This design was run with a modified .lib file in place of the original IHP SG13G2 PDK's. Gate delays, capacitances and power were changed (see the excerpt below), so these are not the results of the original IHP SG13G2. The PDK's .lef, .gds and wire RC files are unchanged.

<file path="src/rtl/ws2812_rx_pkg.sv">
// Shared types and default 50 MHz timing for the WS2812 NRZ receiver.
package ws2812_rx_pkg;

    typedef enum logic [1:0] {
        SYNC,
        IDLE,
        HIGH,
        LOW
    } ws2812_rx_state_t;

    localparam int unsigned PIX_W          = 24;
    localparam int unsigned DEF_T_BIT_THR  = 30;
    localparam int unsigned DEF_T_HIGH_MIN = 5;
    localparam int unsigned DEF_T_HIGH_MAX = 75;
    localparam int unsigned DEF_T_RST_MIN  = 2500;
    localparam int unsigned DEF_IDX_W      = 8;

endpackage

</file>
<file path="src/rtl/ws2812_rx_sync.sv">
// Input conditioning for the WS2812 line: 2-FF synchronizer, optional 3-sample
// majority filter (WS2812_RX_GLITCH_FILTER_EN) and registered rise/fall strobes.
module ws2812_rx_sync (
    input  logic sys_clk,
    input  logic sys_rst_n,
    input  logic din,
    output logic din_lvl,
    output logic rise,
    output logic fall
);

    logic din_meta;
    logic din_s;
    logic lvl_prev;

    always_ff @(posedge sys_clk or negedge sys_rst_n) begin
        if (!sys_rst_n) begin
            din_meta <= 1'b0;
            din_s    <= 1'b0;
        end else begin
            din_meta <= din;
            din_s    <= din_meta;
        end
    end

`ifdef WS2812_RX_GLITCH_FILTER_EN
    // Two older samples plus the current one; a level must persist two cycles to pass.
    logic [1:0] din_hist;

    always_ff @(posedge sys_clk or negedge sys_rst_n) begin
        if (!sys_rst_n) begin
            din_hist <= 2'b00;
        end else begin
            din_hist <= {din_hist[0], din_s};
        end
    end

    assign din_lvl = (din_s & din_hist[0]) | (din_s & din_hist[1]) | (din_hist[0] & din_hist[1]);
`else
    assign din_lvl = din_s;
`endif

    always_ff @(posedge sys_clk or negedge sys_rst_n) begin
        if (!sys_rst_n) begin
            lvl_prev <= 1'b0;
            rise     <= 1'b0;
            fall     <= 1'b0;
        end else begin
            lvl_prev <= din_lvl;
            rise     <= din_lvl & ~lvl_prev;
            fall     <= ~din_lvl & lvl_prev;
        end
    end

endmodule

</file>
<file path="src/rtl/ws2812_rx.sv">
// WS2812 NRZ decoder: classifies high pulses into bits, assembles 24-bit GRB pixels
// and detects the frame-ending low gap. WS2812_RX_GLITCH_FILTER_EN adds a spike filter.
module ws2812_rx
    import ws2812_rx_pkg::*;
#(
    parameter int unsigned T_BIT_THR  = DEF_T_BIT_THR,
    parameter int unsigned T_HIGH_MIN = DEF_T_HIGH_MIN,
    parameter int unsigned T_HIGH_MAX = DEF_T_HIGH_MAX,
    parameter int unsigned T_RST_MIN  = DEF_T_RST_MIN,
    parameter int unsigned IDX_W      = DEF_IDX_W
) (
    input  logic             sys_clk,
    input  logic             sys_rst_n,
    input  logic             din,
    output logic             pix_valid,
    output logic [PIX_W-1:0] pix_grb,
    output logic [IDX_W-1:0] pix_idx,
    output logic             frame_done,
    output logic [IDX_W-1:0] frame_len,
    output logic             err,
    output logic             busy
);

    localparam int unsigned HC_W = $clog2(T_HIGH_MAX + 1);
    localparam int unsigned LC_W = $clog2(T_RST_MIN + 1);

    localparam logic [HC_W-1:0] HIGH_MAX_C = HC_W'(T_HIGH_MAX);
    localparam logic [HC_W-1:0] HIGH_MIN_C = HC_W'(T_HIGH_MIN);
    localparam logic [HC_W-1:0] BIT_THR_C  = HC_W'(T_BIT_THR);
    localparam logic [LC_W-1:0] RST_LAST_C = LC_W'(T_RST_MIN - 1);
    localparam logic [4:0]      LAST_BIT_C = 5'(PIX_W - 1);

    logic din_lvl;
    logic rise;
    logic fall;

    ws2812_rx_sync u_sync (
        .sys_clk   (sys_clk),
        .sys_rst_n (sys_rst_n),
        .din       (din),
        .din_lvl   (din_lvl),
        .rise      (rise),
        .fall      (fall)
    );

    ws2812_rx_state_t state, state_nxt;
    logic [HC_W-1:0]  hcnt, hcnt_nxt;
    logic [LC_W-1:0]  lcnt, lcnt_nxt;
    logic [PIX_W-1:0] sreg, sreg_nxt;
    logic [4:0]       bit_cnt, bit_cnt_nxt;
    logic [IDX_W-1:0] pix_cnt, pix_cnt_nxt;
    logic             pix_valid_nxt;
    logic [PIX_W-1:0] pix_grb_nxt;
    logic [IDX_W-1:0] pix_idx_nxt;
    logic             frame_done_nxt;
    logic [IDX_W-1:0] frame_len_nxt;
    logic             err_nxt;
    logic             busy_nxt;
    logic             new_bit;

    assign new_bit = (hcnt >= BIT_THR_C);

    always_ff @(posedge sys_clk or negedge sys_rst_n) begin
        if (!sys_rst_n) begin
            state      <= SYNC;
            hcnt       <= '0;
            lcnt       <= '0;
            sreg       <= '0;
            bit_cnt    <= '0;
            pix_cnt    <= '0;
            pix_valid  <= 1'b0;
            pix_grb    <= '0;
            pix_idx    <= '0;
            frame_done <= 1'b0;
            frame_len  <= '0;
            err        <= 1'b0;
            busy       <= 1'b0;
        end else begin
            state      <= state_nxt;
            hcnt       <= hcnt_nxt;
            lcnt       <= lcnt_nxt;
            sreg       <= sreg_nxt;
            bit_cnt    <= bit_cnt_nxt;
            pix_cnt    <= pix_cnt_nxt;
            pix_valid  <= pix_valid_nxt;
            pix_grb    <= pix_grb_nxt;
            pix_idx    <= pix_idx_nxt;
            frame_done <= frame_done_nxt;
            frame_len  <= frame_len_nxt;
            err        <= err_nxt;
            busy       <= busy_nxt;
        end
    end

    always_comb begin
        state_nxt      = state;
        hcnt_nxt       = hcnt;
        lcnt_nxt       = lcnt;
        sreg_nxt       = sreg;
        bit_cnt_nxt    = bit_cnt;
        pix_cnt_nxt    = pix_cnt;
        pix_valid_nxt  = 1'b0;
        pix_grb_nxt    = pix_grb;
        pix_idx_nxt    = pix_idx;
        frame_done_nxt = 1'b0;
        frame_len_nxt  = frame_len;
        err_nxt        = 1'b0;
        busy_nxt       = busy;

        unique case (state)
            // Any error lands here, so the frame counters are flushed while waiting.
            SYNC: begin
                busy_nxt    = 1'b0;
                bit_cnt_nxt = '0;
                pix_cnt_nxt = '0;
                if (rise || din_lvl) begin
                    lcnt_nxt = '0;
                end else if (lcnt >= RST_LAST_C) begin
                    lcnt_nxt  = '0;
                    state_nxt = IDLE;
                end else begin
                    lcnt_nxt = lcnt + 1'b1;
                end
            end

            IDLE: begin
                if (rise) begin
                    hcnt_nxt  = '0;
                    busy_nxt  = 1'b1;
                    state_nxt = HIGH;
                end
            end

            HIGH: begin
                if (hcnt >= HIGH_MAX_C) begin
                    err_nxt   = 1'b1;
                    busy_nxt  = 1'b0;
                    lcnt_nxt  = '0;
                    state_nxt = SYNC;
                end else if (fall) begin
                    lcnt_nxt = '0;
                    if (hcnt < HIGH_MIN_C) begin
                        err_nxt   = 1'b1;
                        busy_nxt  = 1'b0;
                        state_nxt = SYNC;
                    end else begin
                        sreg_nxt  = {sreg[PIX_W-2:0], new_bit};
                        state_nxt = LOW;
                        if (bit_cnt == LAST_BIT_C) begin
                            bit_cnt_nxt   = '0;
                            pix_valid_nxt = 1'b1;
                            pix_grb_nxt   = {sreg[PIX_W-2:0], new_bit};
                            pix_idx_nxt   = pix_cnt;
                            pix_cnt_nxt   = pix_cnt + 1'b1;
                        end else begin
                            bit_cnt_nxt = bit_cnt + 1'b1;
                        end
                    end
                end else begin
                    hcnt_nxt = hcnt + 1'b1;
                end
            end

            // A partial pixel at the gap is dropped but the frame still reports its length.
            LOW: begin
                if (rise) begin
                    hcnt_nxt  = '0;
                    state_nxt = HIGH;
                end else if (lcnt >= RST_LAST_C) begin
                    lcnt_nxt       = '0;
                    frame_done_nxt = 1'b1;
                    frame_len_nxt  = pix_cnt;
                    err_nxt        = (bit_cnt != 5'd0);
                    pix_cnt_nxt    = '0;
                    bit_cnt_nxt    = '0;
                    busy_nxt       = 1'b0;
                    state_nxt      = IDLE;
                end else begin
                    lcnt_nxt = lcnt + 1'b1;
                end
            end

            default: begin
                state_nxt = SYNC;
            end
        endcase
    end

endmodule

</file>
<file path="config.mk">
export PLATFORM = ihp-sg13g2
export DESIGN_NAME = ws2812_rx
export DESIGN_NICKNAME = d
export VERILOG_FILES = /design/src/rtl/ws2812_rx_pkg.sv /design/src/rtl/ws2812_rx_sync.sv /design/src/rtl/ws2812_rx.sv
export SDC_FILE = /design/constraint.sdc
export NUM_CORES = 1
export LEC_CHECK = 0
export ABC_AREA = 1
export BUFFER_PORTS_ARGS = -buffer_cell sg13g2_buf_2
export CAP_MARGIN = 40
export CORE_UTILIZATION = 37
export CTS_CLUSTER_SIZE = 5
export DETAILED_ROUTE_END_ITERATION = 8
export LIB_FILES = /design/modified/sg13g2_stdcell_typ_1p20V_25C.lib
export MAX_ROUTING_LAYER = Metal4
export SETUP_SLACK_MARGIN = 0.5
export SLEW_MARGIN = 30
export SYNTH_ARGS = -nofsm -noshare
export SYNTH_HDL_FRONTEND = slang
export SYNTH_HIERARCHICAL = 1
export SYNTH_SLANG_ARGS = --single-unit
</file>
<file path="constraint.sdc">
create_clock -name sys_clk -period 1 [get_ports sys_clk]
set_input_delay 0.05 -clock sys_clk [delete_from_list [all_inputs] [get_ports sys_clk]]
set_output_delay 0.05 -clock sys_clk [all_outputs]
set_load 0.05 [all_outputs]
</file>
<file path="ihp-sg13g2_excerpts/config.mk">
# From ihp-sg13g2/config.mk (excerpt)
# A value set with ?= is a default, which the design's own settings replace.
export DONT_USE_CELLS += \
sg13g2_lgcp_1 \
sg13g2_sighold \
sg13g2_slgcp_1 \
sg13g2_dfrbp_2
export IO_PLACER_V ?= Metal2
export IO_PLACER_H ?= Metal3
export CORE_MARGIN ?= 17.5
export PLACE_DENSITY ?= 0.65
export MIN_ROUTING_LAYER    ?= Metal2
export MAX_ROUTING_LAYER    ?= Metal5
</file>
<file path="ihp-sg13g2_excerpts/tech.lef">
# From ihp-sg13g2/lef/sg13g2_tech.lef (excerpt)
LAYER Metal1
  TYPE ROUTING ;
  DIRECTION HORIZONTAL ;
  PITCH 0.42 ;
  WIDTH 0.16 ;
END Metal1
LAYER Metal2
  TYPE ROUTING ;
  DIRECTION VERTICAL ;
  PITCH 0.48 ;
  WIDTH 0.20 ;
END Metal2
LAYER Metal3
  TYPE ROUTING ;
  DIRECTION HORIZONTAL ;
  PITCH 0.42 ;
  WIDTH 0.20 ;
END Metal3
LAYER Metal4
  TYPE ROUTING ;
  DIRECTION VERTICAL ;
  PITCH 0.48 ;
  WIDTH 0.20 ;
END Metal4
LAYER Metal5
  TYPE ROUTING ;
  DIRECTION HORIZONTAL ;
  PITCH 0.42 ;
  WIDTH 0.20 ;
END Metal5
# From ihp-sg13g2/lef/sg13g2_stdcell.lef (excerpt)
SITE CoreSite
  CLASS CORE ;
  SIZE 0.48 BY 3.78 ;
END CoreSite
</file>
<file path="ihp-sg13g2_excerpts/setRC.tcl">
# From ihp-sg13g2/setRC.tcl (excerpt)
# kohm/um and pF/um, for estimates until the routed wires are extracted.
set_layer_rc -layer Metal2 -resistance 2.53519E-03 -capacitance 1.69121E-04
set_layer_rc -layer Metal3 -resistance 1.54329E-03 -capacitance 1.82832E-04
set_layer_rc -layer Metal4 -resistance 6.31424E-04 -capacitance 1.66454E-04
set_layer_rc -layer Metal5 -resistance 6.84051E-04 -capacitance 8.57431E-05
set_wire_rc -signal -resistance 2.07259E-03 -capacitance 1.73072E-04
set_wire_rc -clock -resistance 2.48603E-03 -capacitance 1.44812E-04
</file>
<file path="ihp-sg13g2_excerpts/modified/cells.lib">
/* modified .lib (not the original values) */
/* Excerpt of the modified library that the flow read. Cells: for some kinds of gate, the type with
   the most instances after synthesis (run 1). It also covers part of the worst setup path after
   layout (run 1). Some of that path's arcs have their delay table, with only the index points near
   the path's slews and loads. The other tables are samples, cut to their first index points.
   Everything else is left out. */
/* /design/modified/sg13g2_stdcell_typ_1p20V_25C.lib (modified) */
library (sg13g2_stdcell_typ_1p20V_25C) {
  delay_model : table_lookup;
  capacitive_load_unit (1,pf);
  leakage_power_unit : "1pW";
  time_unit : "1ns";
  voltage_unit : "1V";
  nom_voltage : 1.2;
  power_lut_template (POWER_7x7ds1) {
    variable_1 : input_transition_time;
    variable_2 : total_output_net_capacitance;
  }
  lu_table_template (TIMING_DELAY_7x7ds1) {
    variable_1 : input_net_transition;
    variable_2 : total_output_net_capacitance;
  }
  power_lut_template (passive_POWER_7x1ds1) {
    variable_1 : input_transition_time;
  }
  cell (sg13g2_a21oi_1) {
    area : 9.072;
    cell_leakage_power : 113.332;
    pin (Y) {
      direction : "output";
      function : "!((A1*A2)+B1)";
      max_capacitance : 0.3;
      timing () {
        related_pin : "A2";
        timing_sense : negative_unate;
        timing_type : combinational;
        cell_rise (TIMING_DELAY_7x7ds1) {
          index_1 ("0.0186, 0.0966");
          index_2 ("0.001, 0.0234");
          values ( \
            "0.0357146, 0.121193", \
            "0.0540309, 0.142764" \
          );
        }
      }
    }
    pin (A1) {
      direction : "input";
      capacitance : 0.00409893;
      rise_capacitance : 0.00406085;
      fall_capacitance : 0.00413701;
    }
    pin (A2) {
      direction : "input";
      capacitance : 0.00414731;
      rise_capacitance : 0.00421032;
      fall_capacitance : 0.0040843;
    }
    pin (B1) {
      direction : "input";
      capacitance : 0.00391447;
      rise_capacitance : 0.00401037;
      fall_capacitance : 0.00381859;
    }
  }
  cell (sg13g2_and3_1) {
    area : 12.7008;
    cell_leakage_power : 114.396;
    pin (X) {
      direction : "output";
      function : "(A*B*C)";
      max_capacitance : 0.3;
      timing () {
        related_pin : "A";
        timing_sense : positive_unate;
        timing_type : combinational;
        cell_rise (TIMING_DELAY_7x7ds1) {
          index_1 ("0.0186, 0.0966, 0.174");
          index_2 ("0.001, 0.0234");
          values ( \
            "0.0800114, 0.147302", \
            "0.108313, 0.176058", \
            "0.128916, 0.198027" \
          );
        }
      }
    }
    pin (A) {
      direction : "input";
      capacitance : 0.00258643;
      rise_capacitance : 0.00257917;
      fall_capacitance : 0.00259369;
    }
    pin (B) {
      direction : "input";
      capacitance : 0.0025647;
      rise_capacitance : 0.00260766;
      fall_capacitance : 0.00252174;
    }
    pin (C) {
      direction : "input";
      capacitance : 0.00257293;
      rise_capacitance : 0.00262814;
      fall_capacitance : 0.00251772;
    }
  }
  cell (sg13g2_buf_1) {
    area : 7.2576;
    pin (X) {
      direction : "output";
      function : "A";
      max_capacitance : 0.3;
      timing () {
        related_pin : "A";
        timing_sense : positive_unate;
        timing_type : combinational;
        cell_rise (TIMING_DELAY_7x7ds1) {
          index_1 ("0.0186, 0.0966");
          index_2 ("0.001, 0.0234, 0.039");
          values ( \
            "0.0243534, 0.0565044, 0.0778566", \
            "0.0406574, 0.0731217, 0.0945087" \
          );
        }
      }
    }
    pin (A) {
      direction : "input";
      capacitance : 0.00248973;
      rise_capacitance : 0.002522;
      fall_capacitance : 0.00245746;
    }
  }
  cell (sg13g2_buf_2) {
    area : 9.072;
    cell_leakage_power : 103.481;
    pin (X) {
      direction : "output";
      function : "A";
      max_capacitance : 0.6;
      timing () {
        related_pin : "A";
        timing_sense : positive_unate;
        timing_type : combinational;
        cell_rise (TIMING_DELAY_7x7ds1) {
          index_1 ("0.0186, 0.0966");
          index_2 ("0.001, 0.0468");
          values ( \
            "0.0274735, 0.061839", \
            "0.0458191, 0.0807143" \
          );
        }
      }
    }
    pin (A) {
      direction : "input";
      capacitance : 0.00288119;
      rise_capacitance : 0.0029293;
      fall_capacitance : 0.00283307;
    }
  }
  cell (sg13g2_dfrbpq_1) {
    area : 48.9888;
    cell_leakage_power : 444.149;
    pin (Q) {
      direction : "output";
      function : "IQ";
      max_capacitance : 0.3;
    }
    pin (CLK) {
      direction : "input";
      capacitance : 0.00362828;
      rise_capacitance : 0.00388985;
      fall_capacitance : 0.00332312;
      internal_power () {
        rise_power (passive_POWER_7x1ds1) {
          index_1 ("0.0186, 0.0966, 0.174");
          values ( \
            "0.0113782, 0.0109803, 0.0110075" \
          );
        }
      }
    }
    pin (D) {
      direction : "input";
      capacitance : 0.0018597;
      rise_capacitance : 0.00184648;
      fall_capacitance : 0.00187293;
    }
    pin (RESET_B) {
      direction : "input";
      capacitance : 0.00666352;
      rise_capacitance : 0.00667653;
      fall_capacitance : 0.00665268;
    }
    ff (IQ,IQN) {
      clear : "RESET_B'";
      clocked_on : "CLK";
      next_state : "D";
    }
  }
  cell (sg13g2_dfrbpq_2) {
    area : 50.8032;
    pin (Q) {
      direction : "output";
      function : "IQ";
      max_capacitance : 0.6;
      timing () {
        related_pin : "CLK";
        timing_sense : non_unate;
        timing_type : rising_edge;
        cell_rise (TIMING_DELAY_7x7ds1) {
          index_1 ("0.0186, 0.0966, 0.174");
          index_2 ("0.001, 0.0468, 0.078");
          values ( \
            "0.0904387, 0.129192, 0.152714", \
            "0.110715, 0.149464, 0.172968", \
            "0.124586, 0.163326, 0.186808" \
          );
        }
      }
    }
    pin (CLK) {
      direction : "input";
      capacitance : 0.00364057;
      rise_capacitance : 0.00390258;
      fall_capacitance : 0.00333488;
    }
    pin (D) {
      direction : "input";
      capacitance : 0.0018645;
      rise_capacitance : 0.00185146;
      fall_capacitance : 0.00187754;
    }
    pin (RESET_B) {
      direction : "input";
      capacitance : 0.00672124;
      rise_capacitance : 0.00673481;
      fall_capacitance : 0.00670994;
    }
    ff (IQ,IQN) {
      clear : "RESET_B'";
      clocked_on : "CLK";
      next_state : "D";
    }
  }
  cell (sg13g2_inv_1) {
    area : 5.4432;
    cell_leakage_power : 58.593;
    pin (Y) {
      direction : "output";
      function : "!(A)";
      max_capacitance : 0.3;
      timing () {
        related_pin : "A";
        timing_sense : negative_unate;
        timing_type : combinational;
        cell_rise (TIMING_DELAY_7x7ds1) {
          index_1 ("0.0186, 0.0966");
          index_2 ("0.001, 0.0234");
          values ( \
            "0.0143953, 0.0594278", \
            "0.0278834, 0.0891653" \
          );
        }
      }
    }
    pin (A) {
      direction : "input";
      capacitance : 0.00263805;
      rise_capacitance : 0.00268566;
      fall_capacitance : 0.00259045;
    }
  }
  cell (sg13g2_mux2_1) {
    area : 18.144;
    cell_leakage_power : 209.388;
    pin (X) {
      direction : "output";
      function : "(!S*A0)+(S*A1)";
      max_capacitance : 0.3;
      timing () {
        related_pin : "A0";
        timing_sense : positive_unate;
        timing_type : combinational;
        cell_rise (TIMING_DELAY_7x7ds1) {
          index_1 ("0.0186, 0.0966");
          index_2 ("0.001, 0.0234");
          values ( \
            "0.0513233, 0.0972002", \
            "0.0743939, 0.120487" \
          );
        }
      }
    }
    pin (A0) {
      direction : "input";
      capacitance : 0.00297519;
      rise_capacitance : 0.00302062;
      fall_capacitance : 0.00292975;
    }
    pin (A1) {
      direction : "input";
      capacitance : 0.00308653;
      rise_capacitance : 0.00313178;
      fall_capacitance : 0.00304128;
    }
    pin (S) {
      direction : "input";
      capacitance : 0.00540383;
      rise_capacitance : 0.00545335;
      fall_capacitance : 0.00535431;
    }
  }
  cell (sg13g2_nand2_1) {
    area : 7.2576;
    cell_leakage_power : 58.4968;
    pin (Y) {
      direction : "output";
      function : "!(A*B)";
      max_capacitance : 0.3;
      internal_power () {
        related_pin : "B";
        rise_power (POWER_7x7ds1) {
          index_1 ("0.0186, 0.0966, 0.174");
          index_2 ("0.001, 0.0234");
          values ( \
            "0.00189897, 0.0020426", \
            "0.00175046, 0.00191008", \
            "0.00186371, 0.00185004" \
          );
        }
      }
    }
    pin (A) {
      direction : "input";
      capacitance : 0.0026262;
      rise_capacitance : 0.00266415;
      fall_capacitance : 0.00258824;
    }
    pin (B) {
      direction : "input";
      capacitance : 0.00271009;
      rise_capacitance : 0.00281739;
      fall_capacitance : 0.00260278;
    }
  }
  cell (sg13g2_nand2_2) {
    area : 10.8864;
    pin (Y) {
      direction : "output";
      function : "!(A*B)";
      max_capacitance : 0.6;
      timing () {
        related_pin : "A";
        timing_sense : negative_unate;
        timing_type : combinational;
        cell_rise (TIMING_DELAY_7x7ds1) {
          index_1 ("0.0186, 0.0966");
          index_2 ("0.001, 0.0468");
          values ( \
            "0.0165603, 0.0702214", \
            "0.0315672, 0.104775" \
          );
        }
      }
      timing () {
        related_pin : "B";
        timing_sense : negative_unate;
        timing_type : combinational;
        cell_fall (TIMING_DELAY_7x7ds1) {
          index_1 ("0.0186, 0.0966, 0.174");
          index_2 ("0.001, 0.0468, 0.078");
          values ( \
            "0.0271672, 0.10788, 0.161738", \
            "0.046458, 0.137824, 0.192262", \
            "0.0572883, 0.163379, 0.220284" \
          );
        }
      }
    }
    pin (A) {
      direction : "input";
      capacitance : 0.00508837;
      rise_capacitance : 0.00517264;
      fall_capacitance : 0.00500412;
    }
    pin (B) {
      direction : "input";
      capacitance : 0.00519895;
      rise_capacitance : 0.0054166;
      fall_capacitance : 0.00498129;
    }
  }
  cell (sg13g2_nand3_1) {
    area : 9.072;
    pin (Y) {
      direction : "output";
      function : "!(A*B*C)";
      max_capacitance : 0.3;
      timing () {
        related_pin : "A";
        timing_sense : negative_unate;
        timing_type : combinational;
        cell_fall (TIMING_DELAY_7x7ds1) {
          index_1 ("0.0186, 0.0966");
          index_2 ("0.001, 0.0234");
          values ( \
            "0.035583, 0.145997", \
            "0.0562307, 0.175836" \
          );
        }
      }
    }
    pin (A) {
      direction : "input";
      capacitance : 0.00262059;
      rise_capacitance : 0.00265332;
      fall_capacitance : 0.00258786;
    }
    pin (B) {
      direction : "input";
      capacitance : 0.00273864;
      rise_capacitance : 0.00283457;
      fall_capacitance : 0.0026427;
    }
    pin (C) {
      direction : "input";
      capacitance : 0.00271104;
      rise_capacitance : 0.00282123;
      fall_capacitance : 0.00260086;
    }
  }
  cell (sg13g2_nor2_1) {
    area : 7.2576;
    cell_leakage_power : 54.7295;
    pin (Y) {
      direction : "output";
      function : "!(A+B)";
      max_capacitance : 0.3;
      timing () {
        related_pin : "A";
        timing_sense : negative_unate;
        timing_type : combinational;
        cell_rise (TIMING_DELAY_7x7ds1) {
          index_1 ("0.0186, 0.0966, 0.174");
          index_2 ("0.001, 0.0234");
          values ( \
            "0.0302025, 0.1245", \
            "0.0472396, 0.146909", \
            "0.056497, 0.166461" \
          );
        }
      }
      internal_power () {
        related_pin : "B";
        rise_power (POWER_7x7ds1) {
          index_1 ("0.0186, 0.0966, 0.174");
          index_2 ("0.001, 0.0234");
          values ( \
            "0.00266232, 0.00316028", \
            "0.00256289, 0.00285839", \
            "0.00274655, 0.00283202" \
          );
        }
      }
    }
    pin (A) {
      direction : "input";
      capacitance : 0.00279743;
      rise_capacitance : 0.00277121;
      fall_capacitance : 0.00282365;
    }
    pin (B) {
      direction : "input";
      capacitance : 0.00268554;
      rise_capacitance : 0.00275335;
      fall_capacitance : 0.00261771;
    }
  }
  cell (sg13g2_o21ai_1) {
    area : 9.072;
    cell_leakage_power : 62.0536;
    pin (Y) {
      direction : "output";
      function : "!((A1+A2)*B1)";
      max_capacitance : 0.3;
      timing () {
        related_pin : "A1";
        timing_sense : negative_unate;
        timing_type : combinational;
        cell_rise (TIMING_DELAY_7x7ds1) {
          index_1 ("0.0186, 0.0966");
          index_2 ("0.001, 0.0234");
          values ( \
            "0.0487943, 0.163248", \
            "0.0696043, 0.186903" \
          );
        }
      }
    }
    pin (A1) {
      direction : "input";
      capacitance : 0.00424815;
      rise_capacitance : 0.00436487;
      fall_capacitance : 0.00413144;
    }
    pin (A2) {
      direction : "input";
      capacitance : 0.00420916;
      rise_capacitance : 0.0044447;
      fall_capacitance : 0.00397361;
    }
    pin (B1) {
      direction : "input";
      capacitance : 0.00404413;
      rise_capacitance : 0.00415752;
      fall_capacitance : 0.00393075;
    }
  }
  cell (sg13g2_xnor2_1) {
    area : 14.5152;
    cell_leakage_power : 151.918;
    pin (Y) {
      direction : "output";
      function : "!(A^B)";
      max_capacitance : 0.3;
      timing () {
        related_pin : "A";
        timing_sense : non_unate;
        timing_type : combinational;
        cell_rise (TIMING_DELAY_7x7ds1) {
          index_1 ("0.0186, 0.0966, 0.174");
          index_2 ("0.001, 0.0234, 0.039");
          values ( \
            "0.0342695, 0.117441, 0.174099", \
            "0.0516208, 0.137707, 0.194594", \
            "0.0623997, 0.155211, 0.212589" \
          );
        }
      }
    }
    pin (A) {
      direction : "input";
      capacitance : 0.00590288;
      rise_capacitance : 0.00593773;
      fall_capacitance : 0.00586803;
    }
    pin (B) {
      direction : "input";
      capacitance : 0.00534273;
      rise_capacitance : 0.00536509;
      fall_capacitance : 0.00532036;
    }
  }
}
</file>
The following results are with the modified .lib, not the original.
After elaboration in Yosys (flattened, before gate mapping)
Index checks and enable logic that the tools add are counted.
Word-level totals
  register bits after elaboration: 106
  bits of input ports: 3
  output and inout bits: 44
  word-level logic and storage cells: 117
Operators by class
  $add $sub $neg: 4
  $lt $le $gt $ge: 4
  equal/unequal tests: 16
  multiplexer cells: 53
  bitwise logic cells: 7
  reductions and logical operators: 15
Operators with widths (number)
  2-to-1 mux 12 bit: 5
  2-to-1 mux 8 bit: 6
  case mux 12 bit (3 select lines): 1
  2-to-1 mux 5 bit: 6
  case mux 8 bit (3 select lines): 1
  2-to-1 mux 7 bit: 3
  2-to-1 mux 1 bit: 19
  case mux 5 bit (3 select lines): 1
  2-to-1 mux 2 bit: 7
  != test 2 bit (second input constant): 7
  case mux 7 bit (2 select lines): 1
  adder 12 x 1 -> 12 bit (second input constant): 1
  >= comparator 12 bit (second input constant): 1
  AND reduction 5 bit: 2
  AND reduction 3 bit: 3
  adder 8 x 1 -> 8 bit (second input constant): 1
  case mux 2 bit (4 select lines): 1
  AND reduction 4 bit: 2
  adder 7 x 1 -> 7 bit (second input constant): 1
  >= comparator 7 x 5 -> 1 bit (second input constant): 1
  >= comparator 7 bit (second input constant): 1
  < comparator 7 x 3 -> 1 bit (second input constant): 1
  AND reduction 7 bit: 1
  != test 2 x 1 -> 1 bit (second input constant): 3
  other kinds (17): 23

Longest topological paths before layout
Gate-level depths: netlist (run 1).
  depth after elaboration: 6
  gate-level depth with buffers: 13
  gate-level depth less buffers: 11

Modules after synthesis
Netlist (run 1), hierarchy kept.
Modules (own cells, without submodules)
  ws2812_rx: instances 1, cells each 519, area each 8389.8 um2, seq. area each 4947.9 um2
  ws2812_rx_sync: instances 1, cells each 9, area each 284.9 um2, seq. area each 244.9 um2

Least setup slack after synthesis (run 1)
OpenSTA, ideal clock, no wires.
  kind: register -> register
  start: register hcnt[0]
  end: register lcnt[3]
  library setup time: 0.062 ns
  data arrival time: 0.595 ns
  required time: 0.938 ns
  path slack: 0.343 ns
  stages on the path, launching flop included: 10
  buffers on the path: 0
  period minus slack after synthesis: 0.657 ns
  path through: dfrbpq_1 nand2_2 nand2_2 a21oi_2 o21ai_1 nand2_2 nor2_2 nand2b_2 nand2_1 nor2_1
On the way
  longest elaborated chain between the ends: 3
  elaborated cells on any way between the ends: 5
  those cells by class: 1 x order compare; 1 x eq/ne; 2 x mux; 1 x reduce/logical
Ends and longest elaborated chain
  from (decl): line ws2812_rx.sv:47  | logic [HC_W-1:0] hcnt, hcnt_nxt;
  from (signal assigned): line ws2812_rx.sv:80  | hcnt <= hcnt_nxt;
  >= comparator 7 bit *: line ws2812_rx.sv:135  | if (hcnt >= HIGH_MAX_C) begin
  != test 3 x 2 -> 1 bit (no line) / 2-to-1 mux 12 bit (equally long branches)
  AND reduction 3 bit (no line) / case mux 12 bit (3 select lines) (equally long branches)
  to (signal assigned): line ws2812_rx.sv:81  | lcnt <= lcnt_nxt;
  to (decl): line ws2812_rx.sv:48  | logic [LC_W-1:0] lcnt, lcnt_nxt;
Mark *: on every way between the ends. The rest lies on a longest branch, timed or not.
A chain may end at the register's enable or synchronous reset.

Worst setup path after layout (run 1)
  start: register hcnt[0]
  end: register hcnt[2]
On the way
  longest elaborated chain between the ends: 4
  elaborated cells on any way between the ends: 7
  those cells by class: 1 x add/sub; 1 x order compare; 1 x eq/ne; 3 x mux; 1 x reduce/logical
Ends and longest elaborated chain
  adder 7 x 1 -> 7 bit: line ws2812_rx.sv:160  | hcnt_nxt = hcnt + 1'b1;
  2-to-1 mux 7 bit: line ws2812_rx.sv:140  | end else if (fall) begin
  2-to-1 mux 7 bit: line ws2812_rx.sv:135
  case mux 7 bit (2 select lines): line ws2812_rx.sv:110  | unique case (state)
Several ways; a longest one is shown, not always the timed one. The select of a mux whose other input is x is not followed.

Use of the excerpt's cells after synthesis (run 1)
Instances and area
  dfrbpq_1: number 106, area 5192.8 um2
  nor2_1: number 102, area 740.3 um2
  nand2_1: number 71, area 515.3 um2
  inv_1: number 56, area 304.8 um2
  a21oi_1: number 47, area 426.4 um2
  o21ai_1: number 40, area 362.9 um2
  buf_2: number 14, area 127.0 um2
  nand3_1: number 9, area 81.6 um2
  nand2_2: number 8, area 87.1 um2
  buf_1: number 4, area 29.0 um2
  xnor2_1: number 3, area 43.5 um2
  mux2_1: number 2, area 36.3 um2
  and3_1: number 2, area 25.4 um2
  types not in the excerpt (13): number 64, area 702.2 um2
  all cells: number 528, area 8674.6 um2

Slew, load and delay along the final worst setup path (run 1)
Extracted parasitics: loads include the wires, and delays are computed at the effective capacitance, not at the whole load.
Launch
  kind: register -> register
  clock arrival at the launching flip-flop: 0.1356 ns
Arc by arc
  dfrbpq_2: timing arc CLK->Q, edge in and out rise->rise, input wire delay 0.0000 ns, slew at the input 0.0133 ns, fanout 2, load capacitance 0.0092 pF, cell delay 0.0959 ns
  nand2_2: timing arc B->Y, edge in and out rise->fall, input wire delay 0.0001 ns, slew at the input 0.0180 ns, fanout 2, load capacitance 0.0157 pF, cell delay 0.0527 ns
  nand2_2: timing arc A->Y, edge in and out fall->rise, input wire delay 0.0004 ns, slew at the input 0.0455 ns, fanout 2, load capacitance 0.0149 pF, cell delay 0.0399 ns
  buf_1: timing arc A->X, edge in and out rise->rise, input wire delay 0.0003 ns, slew at the input 0.0349 ns, fanout 1, load capacitance 0.0047 pF, cell delay 0.0330 ns
  buf_2: timing arc A->X, edge in and out rise->rise, input wire delay 0.0001 ns, slew at the input 0.0142 ns, fanout 1, load capacitance 0.0126 pF, cell delay 0.0350 ns
  buf_8: timing arc A->X, edge in and out rise->rise, input wire delay 0.0002 ns, slew at the input 0.0176 ns, fanout 1, load capacitance 0.0193 pF, cell delay 0.0306 ns
  buf_8: timing arc A->X, edge in and out rise->rise, input wire delay 0.0005 ns, slew at the input 0.0111 ns, fanout 1, load capacitance 0.0215 pF, cell delay 0.0294 ns
  buf_8: timing arc A->X, edge in and out rise->rise, input wire delay 0.0007 ns, slew at the input 0.0115 ns, fanout 1, load capacitance 0.0167 pF, cell delay 0.0286 ns
  buf_8: timing arc A->X, edge in and out rise->rise, input wire delay 0.0005 ns, slew at the input 0.0104 ns, fanout 1, load capacitance 0.0091 pF, cell delay 0.0270 ns
  buf_1: timing arc A->X, edge in and out rise->rise, input wire delay 0.0002 ns, slew at the input 0.0087 ns, fanout 1, load capacitance 0.0054 pF, cell delay 0.0285 ns
  buf_1: timing arc A->X, edge in and out rise->rise, input wire delay 0.0001 ns, slew at the input 0.0151 ns, fanout 1, load capacitance 0.0051 pF, cell delay 0.0294 ns
  buf_1: timing arc A->X, edge in and out rise->rise, input wire delay 0.0000 ns, slew at the input 0.0146 ns, fanout 1, load capacitance 0.0044 pF, cell delay 0.0284 ns
  buf_1: timing arc A->X, edge in and out rise->rise, input wire delay 0.0000 ns, slew at the input 0.0133 ns, fanout 1, load capacitance 0.0060 pF, cell delay 0.0305 ns
  buf_1: timing arc A->X, edge in and out rise->rise, input wire delay 0.0001 ns, slew at the input 0.0164 ns, fanout 1, load capacitance 0.0063 pF, cell delay 0.0315 ns
  buf_1: timing arc A->X, edge in and out rise->rise, input wire delay 0.0001 ns, slew at the input 0.0170 ns, fanout 1, load capacitance 0.0067 pF, cell delay 0.0321 ns
  buf_2: timing arc A->X, edge in and out rise->rise, input wire delay 0.0001 ns, slew at the input 0.0176 ns, fanout 1, load capacitance 0.0128 pF, cell delay 0.0360 ns
  buf_2: timing arc A->X, edge in and out rise->rise, input wire delay 0.0003 ns, slew at the input 0.0179 ns, fanout 1, load capacitance 0.0068 pF, cell delay 0.0316 ns
  nand3_1: timing arc A->Y, edge in and out rise->fall, input wire delay 0.0001 ns, slew at the input 0.0125 ns, fanout 1, load capacitance 0.0073 pF, cell delay 0.0647 ns
  a21oi_1: timing arc A2->Y, edge in and out fall->rise, input wire delay 0.0001 ns, slew at the input 0.0692 ns, fanout 1, load capacitance 0.0038 pF, cell delay 0.0585 ns
End of the path
  data arrival time: 0.8828 ns
  required time: 1.0732 ns
  path slack: 0.1904 ns

The following results are with the modified .lib, not the original.
==> results.yml, run 1 <==
setup_path:
  crit_type: "reg2reg"
  start_kind: "flip-flop"
  startpoint: "hcnt[0]$_DFFE_PN0P_"
  max_stage_delay_ps: 100
  r2r-start: "hcnt[0]$_DFFE_PN0P_"
  cpMaxStageDelayCell: "dfrbpq_2"
  ff2ff_setup_slack_ps: 190
  r2r-end: "hcnt[2]$_DFFE_PN0P_"
  crit_arrival_ps: 880
  ff2ff_path_depth: 18
  path_cells: "nand2_2 -> nand2_2 -> buf_1 -> buf_2 -> buf_8 -> buf_8 -> buf_8 -> buf_8 -> buf_1 -> buf_1 -> buf_1 -> buf_1 -> buf_1 -> buf_1 -> buf_2 -> buf_2 -> nand3_1 -> a21oi_1"
  cp-endpoint: "hcnt[2]$_DFFE_PN0P_"
  critPathMostFrequentCell: "buf_1"
  end_kind: "flip-flop"
  path_max_fanout: 2
  required_ps: 1070
layout:
  final_cells: 798
  regArea_um2: 5220
  final_common_cell: "buf_1"
  post-route-util_pct: 57.0
  nFillCells: 1139
  multi_input_area_um2: 3630
  drive_gt1_share_pct: 44.7
  nets: 789
  antenna_cells: 0
  synthToLayoutAreaGrowth_pct: 51.7
  final_cell_mix: "buf_1 (133), dfrbpq_1 (93), buf_2 (86)"
floorplan:
  die-area_um2: 35400
  start_util_pct: 37.6
  io_pins: 47
  nWellTaps: 0
  die_h_um: 188
  core_um2: 23100
  die_x_um: 188
  num_rows: 40
detailed_routing:
  vias_per_cell: 5.95
  ant_nets: 0
  wl_per_cell_um: 26.1
  dr.first_iter.drc_count: 341
  finalWirelength_mm: 20.8
  firstDrtPassIters: 5
  drcViolationCount: 0
  vias: 4747
job:
  drv_cap: 0
pwr:
  clock_power_share_pct: 37.8
  p_leak_nw: 471
  pwr-share-seq_pct: 59.8
  switchingPower_mw: 1.67
  peakVddDrop_mv: 45.4
  swShare_pct: 16.6
  combPwrFrac_pct: 2.3
  p_int_mw: 8.40
  pwr_density_cell_nw_per_um2: 765
sta:
  worst_pin_slew_ps: 146
  rsz0062_at_grt: "true"
  skew_ps: 6.64
  fin_crit_ps: 810
  setup_violations: 0
  fmax_mhz: 1240
  relSlewSlack_pct: 94.2
  setup_tns_ps: 0
  period_share_pct: 81.0
  slew_viol_final: 0
  hold_violations: 0
  drv_fanout: 1
synth:
  synth_fp_nets: 531
  ys_ff_latch: 106
  avgSynthCellArea_um2: 16.4
  synth_area_um2: 8670
  synth_cells: 528
  seq_area_frac_synth_pct: 59.9
  yosys_warnings: 4
  ys_types: 26
  synthFlopType: "dfrbpq_1"
clock_tree:
  cts.htree.levels: 4
  clkSlewWorstSetupHoldPaths_ps: 10
  clkSinkCount: 106
  cts_root_buffer: "buf_8"
  clk_latency_ps: 140
  clockBufferDepth: 2
  cts_buffers: 17
  cts_tree: "done"
placed_design:
  io_buffer_count: 46
  hpwl_mm: 10.2
  gp_congestion: 0.595
  dp.cells: 602
global_routing:
  grt_use_total_pct: 9.74
  grt_pass1_wl_mm: 29.5
  grt_pass1_vias: 4552
  overflow: 0
  grt_max_degree: 17
  antenna_found_initial: 0
outcome:
  failed_checks: "max-fanout violations"
  status: "complete, but fails checks"
worst_hold_path:
  holdCritPathClass: "in2async"
==> synth_stat cells (5+ instances only) <==
cell | n | area share (%)
a21oi_1 | 47 | 4.9
buf_2 | 14 | 1.5
dfrbpq_1 | 106 | 60
inv_1 | 56 | 3.5
nand2_1 | 71 | 5.9
nand2_2 | 8 | 1.0
nand3_1 | 9 | 0.94
nor2_1 | 102 | 8.5
nor2_2 | 10 | 1.3
nor2b_1 | 8 | 0.84
nor2b_2 | 6 | 0.88
nor3_1 | 17 | 1.8
nor3_2 | 5 | 0.94
nor4_1 | 6 | 0.75
o21ai_1 | 40 | 4.2
==> sequential cells by signal, indices dropped and copies added, names as in the netlist, 2 cells and up <==
name,cells
pix_cnt,8
lcnt,12
pix_idx,8
frame_len,8
hcnt,7
bit_cnt,5
state,2
pix_grb,24
sreg,23
==> repair_timing <==
action                                 CTS  global route
setup endpoints to repair              101           101
pin swaps                               53            40
hold buffers                             1             0
gates resized for setup                217            73
setup buffers                          133            31
endpoints found under the hold margin    1             0
==> power groups by stage <==
stage	Clock [mW]	Combinational, mW	Sequential (mW)
2_1_floorplan	0	0.0688	6.04
3_3_place_gp	0	0.163	6.04
3_5_place_dp	0	0.168	6.04
4_1_cts	3.80	0.204	6.02
5_1_grt	4.00	0.258	6.02
6_report	3.81	0.236	6.02
==> logic make-up after synthesis <==
logic type,share of synthesized area [%]
buffers and inverters,5.73
and+or+nand+nor,23.9
xor gates and xnor gates,0.837
muxes,0.418
AOI/OAI and AO/OA,9.27
DFF,59.9
==> worst min path at each step <==
stage / to / slack (ps) / cells past startpoint
after floorplan: u_sync/din_meta$_DFF_PN0_ / 70 / 0
after global placement: u_sync/din_meta$_DFF_PN0_ / 100 / 1
after detailed placement: u_sync/din_meta$_DFF_PN0_ / 100 / 1
after CTS: u_sync/rise$_DFF_PN0_ / 40 / 1
after global routing: u_sync/rise$_DFF_PN0_ / 20 / 1
final: u_sync/rise$_DFF_PN0_ / 30 / 1
==> area by class of cell <==
cell class / count / share of cell area (%)
multi-input combinational: 344 / 27.6
clock buffer: 31 / 6.80
timing repair buffer: 257 / 23.2
inverter: 60 / 2.77
sequential: 106 / 39.6
==> routing by layer <==
metal | wire (um) | global-route usage [%]
Metal5 | 0 | -
Metal4 | 1360 | 0.704
Metal3 | 7430 | 9.57
Metal2 | 12000 | 19.0
==> stage by stage <==
step                      hold slack (ps)  instance area (um^2)  setup WS, ps  power (mW)
after detailed placement             96.2                  9360           150        6.21
after floorplan                      67.4                  8780           351        6.11
final                                31.0                 13200           190        10.1
after CTS                            40.1                 12500           303        10.0
after global placement               96.3                  9360           188        6.20
after global routing                 23.7                 13200           132        10.3
==> critical path: cells and delay by family (launching register included) <==
family	cells	cell delay [ps]
buffers and inverters	14	440
flip-flops	1	100
AO/OA/AOI/OAI	1	60
AND/OR/NAND/NOR	3	150
No activity file was read; power rests on OpenSTA's default activity.
==> inputs of run 2 (changes only) <==
Clock period 1 ns to 0.8 ns, I/O delays scaled along.
The following results are with the modified .lib, not the original.
==> run 2 against run 1 <==
  * The flow finishes with violations (max-fanout violations, negative setup slack)
  * Sequential cell count did not move
  * Non-clock buffer count up 60
  * Via count increased by 8.0%
  * Clock power up 26%
  * Critical endpoint unchanged
  * Highest routed layer unchanged
==> results.yml, run 2 (same netlist as run 1, synthesis figures left out) <==
placed_design:
  io_buffer_count: 46
  gp_congestion: 0.594
  hpwl_mm: 10.3
floorplan:
  core_um2: 23100
  num_rows: 40
  die-area_um2: 35400
  nWellTaps: 0
  io_pins: 47
  start_util_pct: 37.6
  die_x_um: 188
  die_h_um: 188
sta:
  fmax_mhz: 1170
  period_share_pct: 107
  worst_pin_slew_ps: 159
  setup_ws_ps: -56.0
  timing.hold.ws_ps: 40.0
  rsz0062_at_grt: "true"
  relSlewSlack_pct: 93.7
  setup_tns_ps: -440
  fin_crit_ps: 856
  skew_ps: 8.31
  hold_violations: 0
  slew_viol_final: 0
  setup_violations: 21
  drv_fanout: 1
pwr:
  pwr_density_cell_nw_per_um2: 857
  combPwrFrac_pct: 2.6
  swShare_pct: 16.8
  clock_power_share_pct: 37.8
  peakVddDrop_mv: 15.1
  p_leak_nw: 447
  pwr-share-seq_pct: 59.5
  p_int_mw: 10.5
  switchingPower_mw: 2.12
detailed_routing:
  wl_per_cell_um: 28.1
  vias_per_cell: 5.98
  firstDrtPassIters: 5
  finalWirelength_mm: 24.1
  drcViolationCount: 0
  vias: 5129
  dr.first_iter.drc_count: 439
  ant_nets: 0
setup_path:
  cp_num_buf_inv: 15
  path_delay_family: "buffers and inverters"
  required_ps: 870
  max_stage_delay_ps: 100
  cpMaxStageDelayCell: "dfrbpq_2"
  start_kind: "flip-flop"
  path_max_fanout: 2
  crit_arrival_ps: 930
  critPathMostFrequentCell: "buf_1"
  path_cells: "nand2_2 -> nand2_2 -> buf_1 -> buf_1 -> buf_1 -> buf_1 -> buf_1 -> buf_2 -> buf_2 -> buf_2 -> buf_2 -> buf_2 -> buf_1 -> buf_1 -> buf_2 -> buf_2 -> buf_1 -> nand3_1 -> a21oi_1"
  end_kind: "flip-flop"
  crit_type: "reg2reg"
layout:
  final_cell_mix: "buf_1 (182), nor2_2 (82), buf_8 (72)"
  final_common_cell: "buf_1"
  drive_gt1_share_pct: 47.2
  biggestRegsByFlops: "pix_grb (24), sreg (23), lcnt (12)"
  antenna_cells: 0
  largest_reg_flops: 24
  largest_register: "pix_grb"
  nets: 849
  synthToLayoutAreaGrowth_pct: 70.2
clock_tree:
  clockBufferDepth: 2
  cts_buffers: 17
  clkSinkCount: 106
  cts_tree: "done"
  clk_latency_ps: 140
  cts_root_buffer: "buf_8"
  clkSlewWorstSetupHoldPaths_ps: 10
  cts.htree.levels: 4
outcome:
  failed_checks: "max-fanout violations, negative setup slack"
  status: "complete, but fails checks"
global_routing:
  grt_pass1_wl_mm: 32.0
  grt_use_total_pct: 10.8
  grt_max_degree: 17
  antenna_found_initial: 0
  grt_pass1_vias: 4756
  overflow: 0
worst_hold_path:
  holdCritPathClass: "in2async"
job:
  drv_cap: 0
run 2: changes by cell type in the layout (fill, tap and decap cells not counted), sizes merged:
| cell | delta |
|---|---|
| buf | +60 |
run 2: final timing paths:
check / from / end / slack, ps / depth (start not counted)
max: hcnt[1]$_DFFE_PN0P_ / hcnt[2]$_DFFE_PN0P_ / -60 / 19
min: sys_rst_n / lcnt[6]$_DFFE_PN0P_ / 40 / 1
max reg2reg: hcnt[1]$_DFFE_PN0P_ / hcnt[2]$_DFFE_PN0P_ / -60 / 19
min reg2reg: u_sync/din_meta$_DFF_PN0_ / u_sync/din_lvl$_DFF_PN0_ / 100 / 0
max in group asynchronous: sys_rst_n / sreg[12]$_DFFE_PN0P_ / 510 / 3
min in group sys_clk: u_sync/din_meta$_DFF_PN0_ / u_sync/din_lvl$_DFF_PN0_ / 100 / 0
run 2: layout make-up:
class / count / area [um^2]
multi-input cells: 344 / 3630
inverters: 60 / 374
fillers: 958 / 8320
flip-flops and latches: 106 / 5290
clock buffers: 31 / 894
repair buffers: 317 / 4580
run 2: what timing repair did:
item | CTS | global route
hold buffers | 1 | 0
setup buffers | 164 | 42
resized for setup | 325 | 119
hold endpoints to repair | 1 | 0
setup endpoints to repair | 145 | 150
pin swaps | 56 | 53
run 2: per-layer routing:
layer / track usage, % / up-vias / routed length [um]
Metal2: 22.0 / 2435 / 14100
Metal3: 10.0 / 266 / 8270
Metal1: - / 2428 / -
Metal5: - / - / 0
Metal4: 0.427 / 0 / 1740
run 2: power by group through the flow:
stage / combinational, mW / sequential [mW] / clock (mW)
after detailed placement: 0.215 / 7.55 / 0
final: 0.334 / 7.53 / 4.79
after global routing: 0.362 / 7.53 / 5.01
after CTS: 0.279 / 7.53 / 4.74
after floorplan: 0.0860 / 7.55 / 0
after global placement: 0.208 / 7.55 / 0
run 2: through the flow:
step	power, mW	cells	setup WS, ps	util, %	cell area (um^2)
6_report	12.7	858	-56.0	64.0	14800
3_5_place_dp	7.76	620	3.40	41.4	9550
4_1_cts	12.5	816	93.0	59.0	13600
5_1_grt	12.9	858	-96.3	64.0	14800
3_3_place_gp	7.75	620	48.8	41.4	9550
2_1_floorplan	7.63	528	151	-	8780
==> inputs of run 3 (changes only) <==
Settings changed: SETUP_SLACK_MARGIN 0.5 to not set.
The following results are with the modified .lib, not the original.
==> run 3 against run 2 <==
  * Power fell by 3.3%
  * Die area unchanged
  * First-iteration DRC count shrank 57%
  * Final cell count is 24% lower
  * Largest cell class unchanged
  * The flow finishes with violations (max-fanout violations)
  * Worst setup slack better by 110 ps
  * Global-route usage is 3.4 points lower
  * Worst hold slack worse by 13 ps
  * Via count down 28%
==> results.yml, run 3 (same netlist as run 1, synthesis figures left out) <==
layout:
  nFillCells: 1376
  nets: 653
  largest_register: "pix_grb"
  final_cell_area_um2: 10400
  biggestRegsByFlops: "pix_grb (24), sreg (23), lcnt (12)"
  synthToLayoutAreaGrowth_pct: 20.0
  largest_reg_flops: 24
  post-route-util_pct: 45.1
  drive_gt1_share_pct: 18.8
  final_common_cell: "dfrbpq_1"
  antenna_cells: 0
  final_cell_mix: "dfrbpq_1 (106), nor2_1 (100), nand2_1 (66)"
clock_tree:
  clkSlewWorstSetupHoldPaths_ps: 10
  clkSinkCount: 106
  cts_buffers: 17
  cts.htree.levels: 4
  cts_root_buffer: "buf_8"
  cts_tree: "done"
  clk_latency_ps: 140
  clockBufferDepth: 2
outcome:
  status: "complete, but fails checks"
  failed_checks: "max-fanout violations"
floorplan:
  die_h_um: 188
  die_x_um: 188
  core_um2: 23100
  start_util_pct: 37.6
  num_rows: 40
  io_pins: 47
  die-area_um2: 35400
  nWellTaps: 0
sta:
  relSlewSlack_pct: 93.2
  setup_tns_ps: 0
  fin_crit_ps: 747
  slew_viol_final: 0
  hold_violations: 0
  drv_fanout: 1
  fmax_mhz: 1340
  period_share_pct: 93.4
  worst_pin_slew_ps: 170
  skew_ps: 2.81
  setup_violations: 0
detailed_routing:
  ant_nets: 0
  vias_per_cell: 5.63
  finalWirelength_mm: 13.5
  drcViolationCount: 0
  dr.first_iter.drc_count: 187
  wl_per_cell_um: 20.7
  firstDrtPassIters: 4
  vias: 3682
setup_path:
  path_max_fanout: 3
  crit_type: "reg2reg"
  max_stage_delay_ps: 110
  critPathMostFrequentCell: "buf_1"
  end_kind: "flip-flop"
  cpMaxStageDelayCell: "dfrbpq_1"
  start_kind: "flip-flop"
  ff2ff_path_depth: 15
  required_ps: 870
  path_cells: "nand2_2 -> buf_1 -> nor3_2 -> nand2_2 -> buf_1 -> buf_1 -> buf_1 -> buf_1 -> buf_1 -> buf_1 -> buf_1 -> buf_1 -> nor2_1 -> nor2_1 -> nor2_1"
  ff2ff_setup_slack_ps: 50
  crit_arrival_ps: 820
global_routing:
  grt_use_total_pct: 7.37
  grt_pass1_wl_mm: 22.6
  grt_pass1_vias: 3888
  overflow: 0
  antenna_found_initial: 0
  grt_max_degree: 17
pwr:
  peakVddDrop_mv: 17.6
  pwr_density_cell_nw_per_um2: 1180
  p_leak_nw: 535
placed_design:
  io_buffer_count: 46
  hpwl_mm: 10.3
  gp_congestion: 0.603
  place_area_um2: 9410
worst_hold_path:
  holdCritPathClass: "in2async"
job:
  drv_cap: 0
==> run 3: final cells by class <==
cell class	instances	area, um^2	area share (%)
clock buffers	23	836	8.04
inverters	60	341	3.28
multi-input cells	344	3020	29.1
flip-flops and latches	106	5190	49.9
repair buffers	121	1010	9.73
==> run 3: final timing paths <==
path | startpoint | to
worst max-delay path | lcnt[0]$_DFFE_PN0P_ | lcnt[5]$_DFFE_PN0P_
worst min-delay path | sys_rst_n | u_sync/fall$_DFF_PN0_
worst max register to register | lcnt[0]$_DFFE_PN0P_ | lcnt[5]$_DFFE_PN0P_
worst min register to register | u_sync/din_meta$_DFF_PN0_ | u_sync/din_lvl$_DFF_PN0_
max in group asynchronous | sys_rst_n | lcnt[10]$_DFFE_PN0P_
min in group sys_clk | u_sync/din_meta$_DFF_PN0_ | u_sync/din_lvl$_DFF_PN0_
==> run 3: worst max-delay path: cells and delay by family (launching register included) <==
family / cells / cell delay (ps)
buffers and inverters: 9 / 290
DFF: 1 / 110
and+or+nand+nor: 6 / 300
==> run 3: metal layers <==
layer	vias up	share of wire, %	global-route usage (%)	wire length, um
Metal2	1608	54	13.3	7250
Metal5	-	0	-	0
Metal1	2025	-	-	-
Metal3	49	44	8.39	5880
Metal4	0	2.8	0.0754	378
==> run 3: repair_timing <==
item,CTS,global route
endpoints found under the setup margin,0,44
resized for setup,0,12
setup buffers,0,12
hold endpoints to repair,1,0
hold buffers,1,0
==> run 3: power by group <==
| group | internal (mW) | total, mW | switching (mW) |
|---|---|---|---|
| clock | 2.79 | 4.51 | 1.72 |
| combinational | 0.0686 | 0.211 | 0.142 |
| sequential | 7.49 | 7.52 | 0.0278 |
==> run 3: through the flow <==
stage	setup slack [ps]	hold WS (ps)	total power, mW	instances
after global routing	-11.3	24.5	12.5	654
after floorplan	143	57.4	7.63	528
after CTS	0.850	22.6	12.3	642
final	52.6	27.3	12.2	654
after global placement	53.0	86.2	7.75	618
after detailed placement	20.4	86.1	7.76	618
